File: config.mk
export PLATFORM = ihp-sg13g2
export DESIGN_NAME = dig_out_monitor
export DESIGN_NICKNAME = d
export VERILOG_FILES = /design/src/rtl/dig_mon_pkg.sv /design/src/rtl/dig_evt_counter.sv /design/src/rtl/dig_out_monitor.sv
export SDC_FILE = /design/constraint.sdc
export NUM_CORES = 1
export LEC_CHECK = 0
export ABC_CLOCK_PERIOD_IN_PS = 1200
export BUFFER_PORTS_ARGS = -buffer_cell sg13g2_buf_1
export CAP_MARGIN = 25
export CORE_ASPECT_RATIO = 1.2
export CORE_UTILIZATION = 30
export DETAILED_ROUTE_END_ITERATION = 7
export REMOVE_ABC_BUFFERS = 1
export SYNTH_ARGS = -nofsm -noshare
export SYNTH_HDL_FRONTEND = slang
export SYNTH_SLANG_ARGS = --single-unit
File: constraint.sdc
create_clock -name CLK -period 1.2 [get_ports CLK]
set_input_delay 0 -clock CLK [delete_from_list [all_inputs] [get_ports CLK]]
set_output_delay 0 -clock CLK [all_outputs]
set_load 0.05 [all_outputs]
File: src/rtl/dig_mon_pkg.sv
// Shared encodings for the digital output monitor: sequence FSM states,
// read-select codes and the default detected code sequence.
package dig_mon_pkg;

  typedef enum logic [1:0] {
    S_IDLE = 2'd0,
    S_A    = 2'd1,
    S_AB   = 2'd2
  } seq_state_t;

  localparam logic [1:0] SEL_CH0 = 2'd0;
  localparam logic [1:0] SEL_CH1 = 2'd1;
  localparam logic [1:0] SEL_CH2 = 2'd2;
  localparam logic [1:0] SEL_SEQ = 2'd3;

  // Codes are in {OUT3,OUT2,OUT1} order
  localparam logic [2:0] DEF_PAT_A = 3'b111;
  localparam logic [2:0] DEF_PAT_B = 3'b010;
  localparam logic [2:0] DEF_PAT_C = 3'b101;

endpackage

File: src/rtl/dig_evt_counter.sv
// Event counter with synchronous clear. Saturates at all-ones by default;
// with DIG_MON_WRAP_EN defined it wraps to zero and sets a sticky OVF bit.
module dig_evt_counter #(
  parameter int unsigned CNT_W = 8
) (
  input  logic             CLK,
  input  logic             RST,
  input  logic             CLR,
  input  logic             INC,
  output logic [CNT_W-1:0] CNT,
  output logic             OVF
);

  localparam logic [CNT_W-1:0] CntMax = '1;

`ifdef DIG_MON_WRAP_EN
  // Wrapping count with sticky overflow; CLR beats a same-cycle increment
  always_ff @(posedge CLK or posedge RST) begin
    if (RST) begin
      CNT <= '0;
      OVF <= 1'b0;
    end else if (CLR) begin
      CNT <= '0;
      OVF <= 1'b0;
    end else if (INC) begin
      if (CNT == CntMax) begin
        CNT <= '0;
        OVF <= 1'b1;
      end else begin
        CNT <= CNT + 1'b1;
      end
    end
  end
`else
  // Saturating count; CLR beats a same-cycle increment
  always_ff @(posedge CLK or posedge RST) begin
    if (RST) begin
      CNT <= '0;
    end else if (CLR) begin
      CNT <= '0;
    end else if (INC && (CNT != CntMax)) begin
      CNT <= CNT + 1'b1;
    end
  end

  assign OVF = 1'b0;
`endif

endmodule

File: src/rtl/dig_out_monitor.sv
// Monitor for the three-bit gate-stage output vector: re-registers it, counts
// per-channel rising edges, detects a three-code sequence and exposes all four
// counters through a one-cycle read handshake.
// Optional build macro DIG_MON_WRAP_EN: wrapping counters with sticky overflow
// bits, RD_DATA widened by one bit carrying the overflow flag as MSB.
module dig_out_monitor
  import dig_mon_pkg::*;
#(
  parameter int unsigned CNT_W = 8,
  parameter logic [2:0]  PAT_A = DEF_PAT_A,
  parameter logic [2:0]  PAT_B = DEF_PAT_B,
  parameter logic [2:0]  PAT_C = DEF_PAT_C
) (
  input  logic             CLK,
  input  logic             RST,
  input  logic [2:0]       OUT_VEC,
  input  logic             CLR,
  input  logic             RD_REQ,
  input  logic [1:0]       RD_SEL,
`ifdef DIG_MON_WRAP_EN
  output logic [CNT_W:0]   RD_DATA,
`else
  output logic [CNT_W-1:0] RD_DATA,
`endif
  output logic             RD_VALID,
  output logic [2:0]       EDGE_FLAGS,
  output logic             SEQ_DET
);

  logic [2:0]       s0, s1;
  logic             v0, v1;
  seq_state_t       state;
  logic [2:0]       edge_vec;
  logic             code_chg;
  logic             seq_hit;
  logic [3:0]       inc;
  logic [CNT_W-1:0] cnt [4];
  logic [3:0]       ovf;
  logic [CNT_W-1:0] rd_cnt;

  // Input re-register plus validity shift; CLR deliberately leaves this alone
  always_ff @(posedge CLK or posedge RST) begin
    if (RST) begin
      s0 <= 3'b000;
      s1 <= 3'b000;
      v0 <= 1'b0;
      v1 <= 1'b0;
    end else begin
      s0 <= OUT_VEC;
      s1 <= s0;
      v0 <= 1'b1;
      v1 <= v0;
    end
  end

  // Edge and code-change detection, gated until the pipeline is primed
  always_comb begin
    edge_vec = s0 & ~s1 & {3{v1}};
    code_chg = v1 && (s0 != s1);
    seq_hit  = code_chg && (state == S_AB) && (s0 == PAT_C);
    inc      = {seq_hit, edge_vec};
  end

  // Sequence FSM with registered edge and detect pulses
  always_ff @(posedge CLK or posedge RST) begin
    if (RST) begin
      state      <= S_IDLE;
      EDGE_FLAGS <= 3'b000;
      SEQ_DET    <= 1'b0;
    end else if (CLR) begin
      state      <= S_IDLE;
      EDGE_FLAGS <= 3'b000;
      SEQ_DET    <= 1'b0;
    end else begin
      EDGE_FLAGS <= edge_vec;
      SEQ_DET    <= seq_hit;
      if (code_chg) begin
        case (state)
          S_IDLE: if (s0 == PAT_A) state <= S_A;
          S_A: begin
            if (s0 == PAT_B)      state <= S_AB;
            else if (s0 == PAT_A) state <= S_A;
            else                  state <= S_IDLE;
          end
          S_AB: begin
            // A completed sequence may also start the next one
            if (s0 == PAT_C)      state <= (PAT_C == PAT_A) ? S_A : S_IDLE;
            else if (s0 == PAT_A) state <= S_A;
            else                  state <= S_IDLE;
          end
          default: state <= S_IDLE;
        endcase
      end
    end
  end

  // Three channel counters plus the sequence counter (index 3)
  for (genvar g = 0; g < 4; g++) begin : g_cnt
    dig_evt_counter #(
      .CNT_W(CNT_W)
    ) u_cnt (
      .CLK(CLK),
      .RST(RST),
      .CLR(CLR),
      .INC(inc[g]),
      .CNT(cnt[g]),
      .OVF(ovf[g])
    );
  end

  // Read-select mux over the current (pre-update) counter values
  always_comb begin
    rd_cnt = cnt[0];
    case (RD_SEL)
      SEL_CH0: rd_cnt = cnt[0];
      SEL_CH1: rd_cnt = cnt[1];
      SEL_CH2: rd_cnt = cnt[2];
      SEL_SEQ: rd_cnt = cnt[3];
      default: rd_cnt = cnt[0];
    endcase
  end

`ifdef DIG_MON_WRAP_EN
  logic rd_ovf;

  // Overflow flag for the selected counter
  always_comb begin
    rd_ovf = ovf[RD_SEL];
  end

  // One-cycle read strobe; data holds until the next request
  always_ff @(posedge CLK or posedge RST) begin
    if (RST) begin
      RD_VALID <= 1'b0;
      RD_DATA  <= '0;
    end else begin
      RD_VALID <= RD_REQ;
      if (RD_REQ) RD_DATA <= {rd_ovf, rd_cnt};
    end
  end
`else
  logic unused_ovf;
  assign unused_ovf = ^ovf;

  // One-cycle read strobe; data holds until the next request
  always_ff @(posedge CLK or posedge RST) begin
    if (RST) begin
      RD_VALID <= 1'b0;
      RD_DATA  <= '0;
    end else begin
      RD_VALID <= RD_REQ;
      if (RD_REQ) RD_DATA <= rd_cnt;
    end
  end
`endif

endmodule

; Word-level counts from Yosys, hierarchy flattened
; Cells that the tools add are included.
; Widths: inputs -> output; s select.
[totals]
in_bits = 9
ff_bits = 55
word_cells = 67
[classes]
bitwise = 3
n_reduce_logical = 15
eq_ne = 14
mux = 18
addsub = 4
[op_table]
columns = cell, count
row1 = $mux 8, 8
row2 = $add 8x1->8 const B, 4
row3 = $ne 8x8->1 const B, 4
row4 = $pmux 8 s4, 1
row5 = $mux 2, 5
row6 = $reduce_bool 2->1, 5
row7 = $logic_and 1x1->1, 7
row8 = $and 3x3->3, 2
row9 = $eq 2x2->1 const B, 3
row10 = $eq 3x3->1 const B, 2
row11 = $pmux 2 s3, 1
row12 = $eq 2x1->1 const B, 2
row13 = $logic_not 2->1, 2
row14 = $eq 3x2->1 const B, 1
row15 = $mux 3, 1
row16 = $ne 3x3->1, 1
row17 = $ne 3x3->1 const B, 1
row18 = $not 3->3, 1
row19 = $mux 1, 2
row20 = $reduce_and 2->1, 1

; Logic depth before layout (Yosys ltp)
; Gate-level depths: netlist (run 1).
[depth]
ltp_word = 7
depth_mapped = 5
mapped_depth_nobuf = 5

; Hierarchy
; Synthesis (run 1) repeated with hierarchy kept, for this count alone.
[hier_totals]
cells_unflattened = 255
hier_area_um2 = 4877.1
[modules_own_cells]
columns = module, cells_each, area_each_um2, n_inst, seq_area_each_um2
row1 = dig_evt_counter, 45, 736.6, 4, 391.9
row2 = dig_out_monitor, 75, 1930.5, 1, 1126.7

; Worst setup path after synthesis (run 1)
; No wires, ideal clock.
[synth_timing]
kind = register to register
startpoint = reg v1
endpoint = reg g_cnt[3].u_cnt.CNT[6]
arrival_ps = 1027
slack_ps = 55
synth_period_minus_slack_ps = 1145
setup_time_ps = 118
stages_incl_launch_ff = 6
path_cell_list = dfrbpq_1 > nor2b_2 > nand4_1 > nor3_2 > nand4_1 > mux2_1
[synth_via]
elab_chain_len = 5
[synth_lines]
columns = element, line_no
row1 = from (decl), dig_out_monitor.sv:31  ; logic v0, v1;
row2 = from (signal assigned), dig_out_monitor.sv:52  ; v1 <= v0;
row3 = $logic_and 1x1->1, dig_out_monitor.sv:59  ; code_chg = v1 && (s0 != s1);
row4 = $logic_and 1x1->1 (2 in series), dig_out_monitor.sv:60  ; seq_hit = code_chg && (state == S_AB) && (s0 == PAT_C);
row5 = $logic_and 1x1->1, dig_evt_counter.sv:41  ; end else if (INC && (CNT != CntMax)) begin
row6 = $reduce_bool 2->1 (no line), --
row7 = to (signal assigned), dig_evt_counter.sv:42  ; CNT <= CNT + 1'b1;
row8 = to (decl), dig_evt_counter.sv:10  ; output logic [CNT_W-1:0] CNT,
; Every way passes these cells.
; A chain may end at the register's enable or synchronous reset.

; Worst setup path after layout (run 1)
[layout_timing]
startpoint = reg state[1]
endpoint = reg g_cnt[3].u_cnt.CNT[6]
[layout_via]
elab_chain_len = 5
[layout_lines]
columns = element, line_no
row1 = from (decl), dig_out_monitor.sv:32  ; seq_state_t state;
row2 = from (signal assigned), dig_out_monitor.sv:87  ; if (s0 == PAT_C) state <= (PAT_C == PAT_A) ? S_A : S_IDLE;
row3 = $eq 2x2->1, dig_out_monitor.sv:60
row4 = $logic_and 1x1->1 (2 in series), dig_out_monitor.sv:60
row5 = $logic_and 1x1->1, dig_evt_counter.sv:41
row6 = $reduce_bool 2->1 (no line), --
; Every way passes these cells.

==> results of run 1 <==
per-layer routing:
layer	routed length (µm)	GRT usage, %
Metal2	4280	11.2
Metal3	3350	6.71
Metal4	121	0.0337
Metal5	0	0
final cells by class:
class / count / area [µm²] / area share, %
timing repair buffer: 61 / 519 / 9.63
inverter: 9 / 49.0 / 0.909
sequential: 55 / 2700 / 50.1
clock inverter: 1 / 5.44 / 0.101
tie: 1 / 7.26 / 0.135
multi-input combinational: 166 / 1980 / 36.7
clock buffer: 9 / 131 / 2.43
power by group through the flow:
stage | registers, W | logic (W) | clock network (W)
after global placement | 0.00254 | 0.000156 | 0
after global routing | 0.00250 | 0.000186 | 0.000755
after detailed placement | 0.00254 | 0.000158 | 0
after floorplan | 0.00255 | 0.0000758 | 0
final | 0.00250 | 0.000169 | 0.000657
after CTS | 0.00250 | 0.000169 | 0.000685
path summary, 6_finish.rpt:
check,endpoint,slack (ps),depth (start not counted)
setup / recovery,g_cnt[3].u_cnt.CNT[6],70,5
max in group asynchronous,g_cnt[1].u_cnt.CNT[3],710,4
setup reg to reg,g_cnt[3].u_cnt.CNT[6],70,5
hold reg to reg,v1,200,0
hold / removal,EDGE_FLAGS[0],110,2
min in group CLK,v1,200,0
per-stage QoR:
| step | cell area [µm²] | setup TNS [ps] | std cells | total power (W) | util (%) |
|---|---|---|---|---|---|
| after floorplan | 4720 | 0 | 231 | 0.00263 | - |
| after global routing | 5390 | -82.8 | 302 | 0.00344 | 34.5 |
| after detailed placement | 5120 | 0 | 283 | 0.00270 | 32.8 |
| after global placement | 5120 | 0 | 283 | 0.00269 | 32.8 |
| after CTS | 5330 | 0 | 298 | 0.00336 | 34.2 |
| final | 5390 | 0 | 302 | 0.00333 | 34.5 |
logic make-up after synthesis:
| group | count (synthesis) | share of synthesized area, % |
|---|---|---|
| simple gates | 111 | 21.2 |
| flops | 55 | 56.4 |
| mux | 21 | 11.3 |
| xor+xnor | 18 | 5.47 |
| buf+inv | 17 | 2.24 |
| compound gates | 16 | 3.12 |
| other cells | 1 | 0.152 |
what timing repair did:
item,in CTS,in global routing
gates resized for setup,0,6
hold endpoints to repair,5,0
hold buffers,5,0
pin swaps,2,4
setup buffers,0,4
endpoints found under the setup margin,1,14
sequential cells by signal (all words and copies together), names as in the netlist, 2 cells and up:
name	cells
g_cnt.u_cnt.CNT	32
RD_DATA	8
EDGE_FLAGS	3
s0	3
s1	3
state	2
cells in the final DEF (no fill, tap or decap), drive strengths merged, types with 3 or more instances in the layout:
cell          n
a21oi        11
mux2         13
xnor2        11
xor2          7
nor3         11
dfrbpq       55
nor2b         9
nand4         6
dlygate4sd3   5
nand3        14
and3          3
nand2        13
and4          5
buf          65
mux4          8
inv          10
nor2         34
nor4          5
and2          3
nand3b        4
o21ai         4
==> qor.yml, run 1 <==
die:
  initial_utilization_pct: 30.6
  nWellTaps: 0
  num_io_pins: 22
  num_rows: 36
  die_width_um: 150
  die_h_um: 173
  die_area_um2: 26000
  core_area_um2: 15600
timing:
  worst_pin_slew_ps: 375
  slew_violations: 0
  period_share_pct: 94.1
  worst_slack_ps: 71.2
  skew_ps: 3.90
  drv_fanout: 0
  setup_viol: 0
  period_needed_ps: 1130
  grt_setup_unrepaired: "yes"
  report.final.hold_viol_count: 0
  max_freq_mhz: 886
  slew_headroom_pct: 85.0
  hold_slack_ps: 108
yosys:
  synth.avg_cell_area_um2: 20.0
  synthTopCellsByCount: "55 x dfrbpq_1, 34 x nor2_1, 14 x nand3_1"
  ys.flop_type: "dfrbpq_1"
  synth_cell_type_count: 28
  yosysMostFrequentCell: "dfrbpq_1"
  yosys_warnings: 1
  seq_area_frac_synth_pct: 56.4
  ys_ff_latch: 55
  ys_top_cells_by_area: "dfrbpq_1 56%, mux4_1 6.4%, nor2_1 5.2%"
  synth_top_cell_by_area: "dfrbpq_1"
  synthCells: 239
  synth.cell_area_um2: 4770
  yosys.area.top_type_share_pct: 56.4
global_route:
  grt_overflow_total: 0
  grt_pass1_wl_um: 12800
  grt_pass1_vias: 1922
  grt_max_degree: 9
  track_usage_pct: 4.39
  antenna_found_initial: 0
clock_network:
  cts_tree: "built"
  cts_buffers: 9
  h-tree-depth: 3
  clk_latency_ps: 240
  clkSlewWorstSetupHoldPaths_ps: 50
  clkSinkCount: 55
  cts_root_buf: "buf_4"
  clockBufferDepth: 2
critical_path:
  worst_setup_path_end_kind: "flop"
  arrival_ps: 1250
  crit_path_start_kind: "flop"
  critPathKind: "flop to flop"
  critical_path.top_delay_family: "simple AND/OR/NAND/NOR gates"
  cp_common_cell: "nand4_1"
  cp_slowest_cell: "dfrbpq_2"
  critical_path_peak_fanout: 5
  cp.buffers_inverters: 0
  cpPeakStageDelay_ps: 210
  r2r-start: "state[1]"
  worst_ep_required_time_ps: 1320
  crit_path_cell_trace: "nor2b_2 -> nand4_1 -> nor3_2 -> nand4_1 -> mux2_1"
  setup.worst_path.start: "state[1]"
finish:
  antenna_cells: 0
  fill_cells: 1004
  area_growth_pct: 12.8
  drive_gt1_share_pct: 7.62
  fin_nets: 312
route:
  wl_um: 7750
  drt-pass1-iter-count: 4
  vias_per_cell: 6.22
  drc: 0
  wl_per_cell_um: 25.7
  vias: 1878
  drt_iter0_drc: 113
  ant_nets: 0
power_and_ir_drop:
  switching_share_pct: 14.4
  share_comb_of_total_power_pct: 5.1
  p_leak_nw: 658
  p_per_area_nw_per_um2: 618
  clkPwrFrac_pct: 19.7
  p_int_w: 0.00285
  seqPwrFrac_pct: 75.2
  p_switching_w: 0.000480
  vdd_drop_max_v: 0.00446
job:
  maxCapViolations: 0
placement:
  routabilityCongestion: 0.459
  post-place-ws_ps: 15.3
  dp_hpwl_um: 6070
  port_buffers: 21
min_path:
  hold_class: "primary input to asynchronous set/reset pin"
status:
  status: "finished clean"
(Power assumes the default switching activity.)
==> inputs of run 2 (changes only) <==
--- a/config.mk
+++ b/config.mk
@@ -5,7 +5,7 @@
 export SDC_FILE = /design/constraint.sdc
 export NUM_CORES = 1
 export LEC_CHECK = 0
-export ABC_CLOCK_PERIOD_IN_PS = 1200
+export ABC_CLOCK_PERIOD_IN_PS = 1140
 export BUFFER_PORTS_ARGS = -buffer_cell sg13g2_buf_1
 export CAP_MARGIN = 25
 export CORE_ASPECT_RATIO = 1.2
==> constraint.sdc (replaced) <==
create_clock -name CLK -period 1.14 [get_ports CLK]
set_input_delay 0 -clock CLK [delete_from_list [all_inputs] [get_ports CLK]]
set_output_delay 0 -clock CLK [all_outputs]
set_load 0.05 [all_outputs]
==> run 2 against run 1 <==
Net effect: first-iteration DRC count up 11%; sequential power up 6%; cell area up 1.4%; total power up 5.1%; routed wire length up 1.8%; critical endpoint unchanged; clock power up 4.1%; flip-flop and latch count unchanged; non-clock buffer count up 10; worst hold slack worse by 95 ps; critical path type unchanged.
==> qor.yml, run 2 (synthesized netlist as in run 1, its figures left out) <==
finish:
  fin_nets: 322
  top_register: "g_cnt.u_cnt.CNT"
  antenna_cells: 0
  seqCellArea_um2: 2700
  postLayoutCoreUtil_pct: 35.0
  fill_cells: 1006
  instances_no_fill: 312
  layout_commonest_cell: "buf_1"
  top_regs: "g_cnt.u_cnt.CNT (32), RD_DATA (8)"
  multiInputGateArea_um2: 1980
  area_growth_pct: 14.4
  most-common-layout-cells: "58 x buf_1, 52 x dfrbpq_1, 33 x nor2_1, 14 x nand3_1"
  largest_register_ff_count: 32
  fin_area_um2: 5460
  drive_gt1_share_pct: 8.33
timing:
  setup_viol: 0
  drv_fanout: 0
  period_share_pct: 97.4
  skew_ps: 5.26
  worst_pin_slew_ps: 223
  slew_headroom_pct: 91.1
  slew_violations: 0
  report.final.hold_viol_count: 0
  worst_slack_ps: 30.2
  max_freq_mhz: 901
  period_needed_ps: 1110
  grt_setup_unrepaired: "yes"
route:
  drt_iter0_drc: 125
  wl_um: 7890
  drc: 0
  drt-pass1-iter-count: 4
  vias_per_cell: 6.22
  vias: 1941
  wl_per_cell_um: 25.3
  ant_nets: 0
power_and_ir_drop:
  fin_total_pwr_w: 0.00350
  seqPwrFrac_pct: 75.3
  switching_share_pct: 14.3
  p_switching_w: 0.000500
  p_per_area_nw_per_um2: 641
  share_comb_of_total_power_pct: 5.2
  vdd_drop_max_v: 0.00820
  clkPwrFrac_pct: 19.5
  p_int_w: 0.00300
  p_leak_nw: 652
placement:
  post-place-ws_ps: 1.42
  routabilityCongestion: 0.464
  port_buffers: 21
  place_inst: 292
  placedInstanceArea_um2: 5190
  dp_hpwl_um: 6090
critical_path:
  critPathKind: "flop to flop"
  worst_ep_required_time_ps: 1260
  crit_path_start_kind: "flop"
  worst_setup_path_end_kind: "flop"
  crit_path_cell_trace: "nor2b_2 -> nand4_1 -> nor3_2 -> nand4_1 -> mux2_1"
  cpPeakStageDelay_ps: 210
  cp_slowest_cell: "dfrbpq_2"
  cp_common_cell: "nand4_1"
  regToRegSetupSlack_ps: 30
  critical_path_peak_fanout: 5
  arrival_ps: 1230
die:
  die_h_um: 173
  die_area_um2: 26000
  num_rows: 36
  core_area_um2: 15600
  die_width_um: 150
  nWellTaps: 0
  initial_utilization_pct: 30.6
  num_io_pins: 22
clock_network:
  clockBufferDepth: 2
  h-tree-depth: 3
  clk_latency_ps: 230
  cts_root_buf: "buf_4"
  cts_tree: "built"
  clkSlewWorstSetupHoldPaths_ps: 50
  cts_buffers: 9
  clkSinkCount: 55
global_route:
  track_usage_pct: 4.37
  antenna_found_initial: 0
  grt_pass1_wl_um: 12900
  grt_max_degree: 9
  grt_overflow_total: 0
  grt_pass1_vias: 1992
status:
  status: "finished clean"
job:
  maxCapViolations: 0
min_path:
  hold_class: "primary input to flop"
==> run 2: cell types whose count changed in the layout (fill, tap and decap cells not counted) <==
| cell | delta |
|---|---|
| nor4_2 | +1 |
| buf_2 | +3 |
| nor4_1 | -1 |
| nor2b_1 | +1 |
| nor2b_2 | -1 |
| buf_1 | +8 |
| dlygate4sd3_1 | -1 |
==> run 2: area by class of cell <==
cell class | instances | share of cell area, %
timing repair buffer | 71 | 10.8
sequential | 55 | 49.4
tie | 1 | 0.133
clock buffer | 9 | 2.39
inverter | 9 | 0.897
multi-input combinational | 166 | 36.3
clock inverter | 1 | 0.0996
==> run 2: per-layer routing <==
metal   GRT usage, %  vias to the layer above  routed length [µm]
Metal2          11.3                      870                4460
Metal3          6.65                       32                3300
Metal5             0                        -                  31
Metal1             -                     1036                   -
Metal4             0                        3                  95
==> run 2: through the flow <==
stage | hold slack (ps) | TNS, ps
floorplan | 32.2 | -1730
detailed placement | 85.5 | 0
global route | 21.7 | -57.2
finish | 13.2 | 0
CTS | 16.6 | -30.9
global placement | 85.6 | 0
==> run 2: path summary, 6_finish.rpt <==
kind                            cells past startpoint                     to  from
worst max-delay path                                5  g_cnt[3].u_cnt.CNT[6]    v1
worst min-delay path                                2  g_cnt[2].u_cnt.CNT[1]   CLR
worst max register to register                      5  g_cnt[3].u_cnt.CNT[6]    v1
worst min register to register                      0                     v1    v0
max in group asynchronous                           4  g_cnt[1].u_cnt.CNT[6]   RST
min in group asynchronous                           2                  s0[0]   RST
==> run 2: timing repair <==
| item | CTS | global route |
|---|---|---|
| setup endpoints to repair | 4 | 20 |
| setup buffers | 0 | 6 |
| gates resized for setup | 1 | 5 |
| hold buffers | 4 | 0 |
| endpoints found under the hold margin | 4 | 0 |
| pin swaps | 2 | 6 |
==> run 2: worst max-delay path: cells and delay by family (launching register included) <==
kind             cells  cell delay [ps]
AND/OR/NAND/NOR      4              630
flip-flops           1              210
multiplexers         1              160
==> run 2: power groups by stage <==
| stage | clock network [W] | logic (W) | registers, W |
|---|---|---|---|
| floorplan | 0 | 0.0000798 | 0.00268 |
| global placement | 0 | 0.000170 | 0.00267 |
| detailed placement | 0 | 0.000172 | 0.00267 |
| CTS | 0.000705 | 0.000181 | 0.00263 |
| global route | 0.000775 | 0.000199 | 0.00263 |
| finish | 0.000684 | 0.000182 | 0.00264 |
==> inputs of run 3 (changes only) <==
--- a/config.mk
+++ b/config.mk
@@ -5,9 +5,8 @@
 export SDC_FILE = /design/constraint.sdc
 export NUM_CORES = 1
 export LEC_CHECK = 0
-export ABC_CLOCK_PERIOD_IN_PS = 1140
+export ABC_CLOCK_PERIOD_IN_PS = 1310
 export BUFFER_PORTS_ARGS = -buffer_cell sg13g2_buf_1
-export CAP_MARGIN = 25
 export CORE_ASPECT_RATIO = 1.2
 export CORE_UTILIZATION = 30
 export DETAILED_ROUTE_END_ITERATION = 7
==> constraint.sdc (replaced) <==
create_clock -name CLK -period 1.31 [get_ports CLK]
set_input_delay 0 -clock CLK [delete_from_list [all_inputs] [get_ports CLK]]
set_output_delay 0 -clock CLK [all_outputs]
set_load 0.05 [all_outputs]
==> run 3 against run 2 <==
Net effect: sequential share of layout area up 1.8 points; first-iteration DRC count up 8.8%; cell count down 7.7%; setup slack better by 110 ps; critical path type unchanged; die area unchanged; worst hold slack worse by 7.9 ps; clock skew down 1.6 ps.
==> qor.yml, run 3 (synthesized netlist as in run 1, its figures left out) <==
finish:
  fin_nets: 298
  drive_gt1_share_pct: 6.25
  multiInputGateArea_um2: 1970
  seqCellArea_um2: 2700
  area_growth_pct: 10.2
  instances_no_fill: 288
  fill_cells: 1005
  antenna_cells: 0
  most-common-layout-cells: "54 x dfrbpq_1, 39 x buf_1, 34 x nor2_1, 14 x nand3_1"
  top_register: "g_cnt.u_cnt.CNT"
  layout_commonest_cell: "dfrbpq_1"
  top_regs: "g_cnt.u_cnt.CNT (32), RD_DATA (8)"
  largest_register_ff_count: 32
  fin_area_um2: 5260
placement:
  port_buffers: 21
  routabilityCongestion: 0.459
  dp_hpwl_um: 5840
  place_inst: 274
  placedInstanceArea_um2: 5050
critical_path:
  worst_setup_path_end_kind: "flop"
  cp_common_cell: "nand4_1"
  arrival_ps: 1290
  cp_slowest_cell: "dfrbpq_1"
  crit_path_start_kind: "flop"
  cp.buffers_inverters: 0
  crit_path_cell_trace: "nand4_1 -> nor3_1 -> nor3_2 -> nand4_1 -> mux2_1"
  cpPeakStageDelay_ps: 270
  critPathKind: "flop to flop"
  r2r_end: "g_cnt[3].u_cnt.CNT[6]"
  r2r-start: "g_cnt[3].u_cnt.CNT[1]"
  regToRegSetupSlack_ps: 140
  reg2reg_depth: 5
  worst_ep_required_time_ps: 1430
  critical_path_peak_fanout: 6
  critical_path.top_delay_family: "simple AND/OR/NAND/NOR gates"
clock_network:
  clkSinkCount: 55
  h-tree-depth: 3
  clkSlewWorstSetupHoldPaths_ps: 50
  cts_buffers: 9
  cts_tree: "built"
  cts_root_buf: "buf_4"
  clk_latency_ps: 230
  clockBufferDepth: 2
power_and_ir_drop:
  p_per_area_nw_per_um2: 575
  p_leak_nw: 665
  vdd_drop_max_v: 0.00521
status:
  status: "finished clean"
timing:
  slew_violations: 0
  finalSetupTns_ps: 0
  slew_headroom_pct: 83.8
  setup_viol: 0
  max_freq_mhz: 858
  report.final.hold_viol_count: 0
  worst_pin_slew_ps: 406
  hold_slack_ps: 5.25
  skew_ps: 3.70
  drv_fanout: 0
  grt_setup_unrepaired: "no"
  period_needed_ps: 1170
  period_share_pct: 88.9
die:
  die_h_um: 173
  num_rows: 36
  core_area_um2: 15600
  nWellTaps: 0
  num_io_pins: 22
  initial_utilization_pct: 30.6
  die_area_um2: 26000
  die_width_um: 150
min_path:
  whs_path_depth: 2
  holdPathEnd: "g_cnt[0].u_cnt.CNT[3]"
  hold_class: "primary input to flop"
  min-delay-start: "CLR"
global_route:
  grt_pass1_vias: 1870
  grt_max_degree: 9
  grt_overflow_total: 0
  antenna_found_initial: 0
  grt_pass1_wl_um: 12300
  track_usage_pct: 4.20
route:
  drt-pass1-iter-count: 4
  vias: 1826
  drt_iter0_drc: 136
  vias_per_cell: 6.34
  wl_um: 7470
  drc: 0
  wl_per_cell_um: 25.9
  ant_nets: 0
job:
  maxCapViolations: 0
[run 3: metal layers]
layer   share of wire, %  vias up  track usage (%)  wire length (µm)
Metal5                 0        -                0                 0
Metal4               3.9        0                0               288
Metal3                43       45             6.28              3220
Metal2                53      791             10.9              3960
Metal1                 -      990                -                 -
[run 3: area by class of cell]
cell class	instances	share of cell area [%]
repair buffers	47	7.59
tie cells	1	0.138
clock buffers	9	2.48
clock inverters	1	0.103
flip-flops and latches	55	51.2
inverters	9	0.931
multi-input cells	166	37.5
[run 3: repair_timing]
action,4_1_cts,5_1_grt
setup buffers,0,0
setup endpoints to repair,0,3
gates resized for setup,0,3
hold buffers,4,0
endpoints found under the hold margin,4,0
[run 3: power by group]
group | internal, W | total (W) | switching, W
clock network | 0.000255 | 0.000582 | 0.000326
registers | 0.00228 | 0.00230 | 0.0000159
logic | 0.0000694 | 0.000146 | 0.0000765
[run 3: metrics by stage]
step	util [%]	power (W)	worst slack, ps
4_1_cts	33.6	0.00305	79.0
2_1_floorplan	-	0.00241	139
3_3_place_gp	32.3	0.00247	141
6_report	33.7	0.00303	145
3_5_place_dp	32.3	0.00247	98.0
5_1_grt	33.7	0.00313	2.49
[run 3: worst max path at each step]
stage / slack [ps] / cells after the start / endpoint / start
2_1_floorplan: 140 / 1 / EDGE_FLAGS[0] / RST
3_3_place_gp: 140 / 5 / g_cnt[1].u_cnt.CNT[3] / s0[1]
3_5_place_dp: 100 / 5 / g_cnt[1].u_cnt.CNT[3] / s0[1]
4_1_cts: 80 / 5 / g_cnt[1].u_cnt.CNT[3] / s0[1]
5_1_grt: 2 / 5 / g_cnt[1].u_cnt.CNT[3] / s0[1]
6_report: 140 / 5 / g_cnt[3].u_cnt.CNT[6] / g_cnt[3].u_cnt.CNT[1]
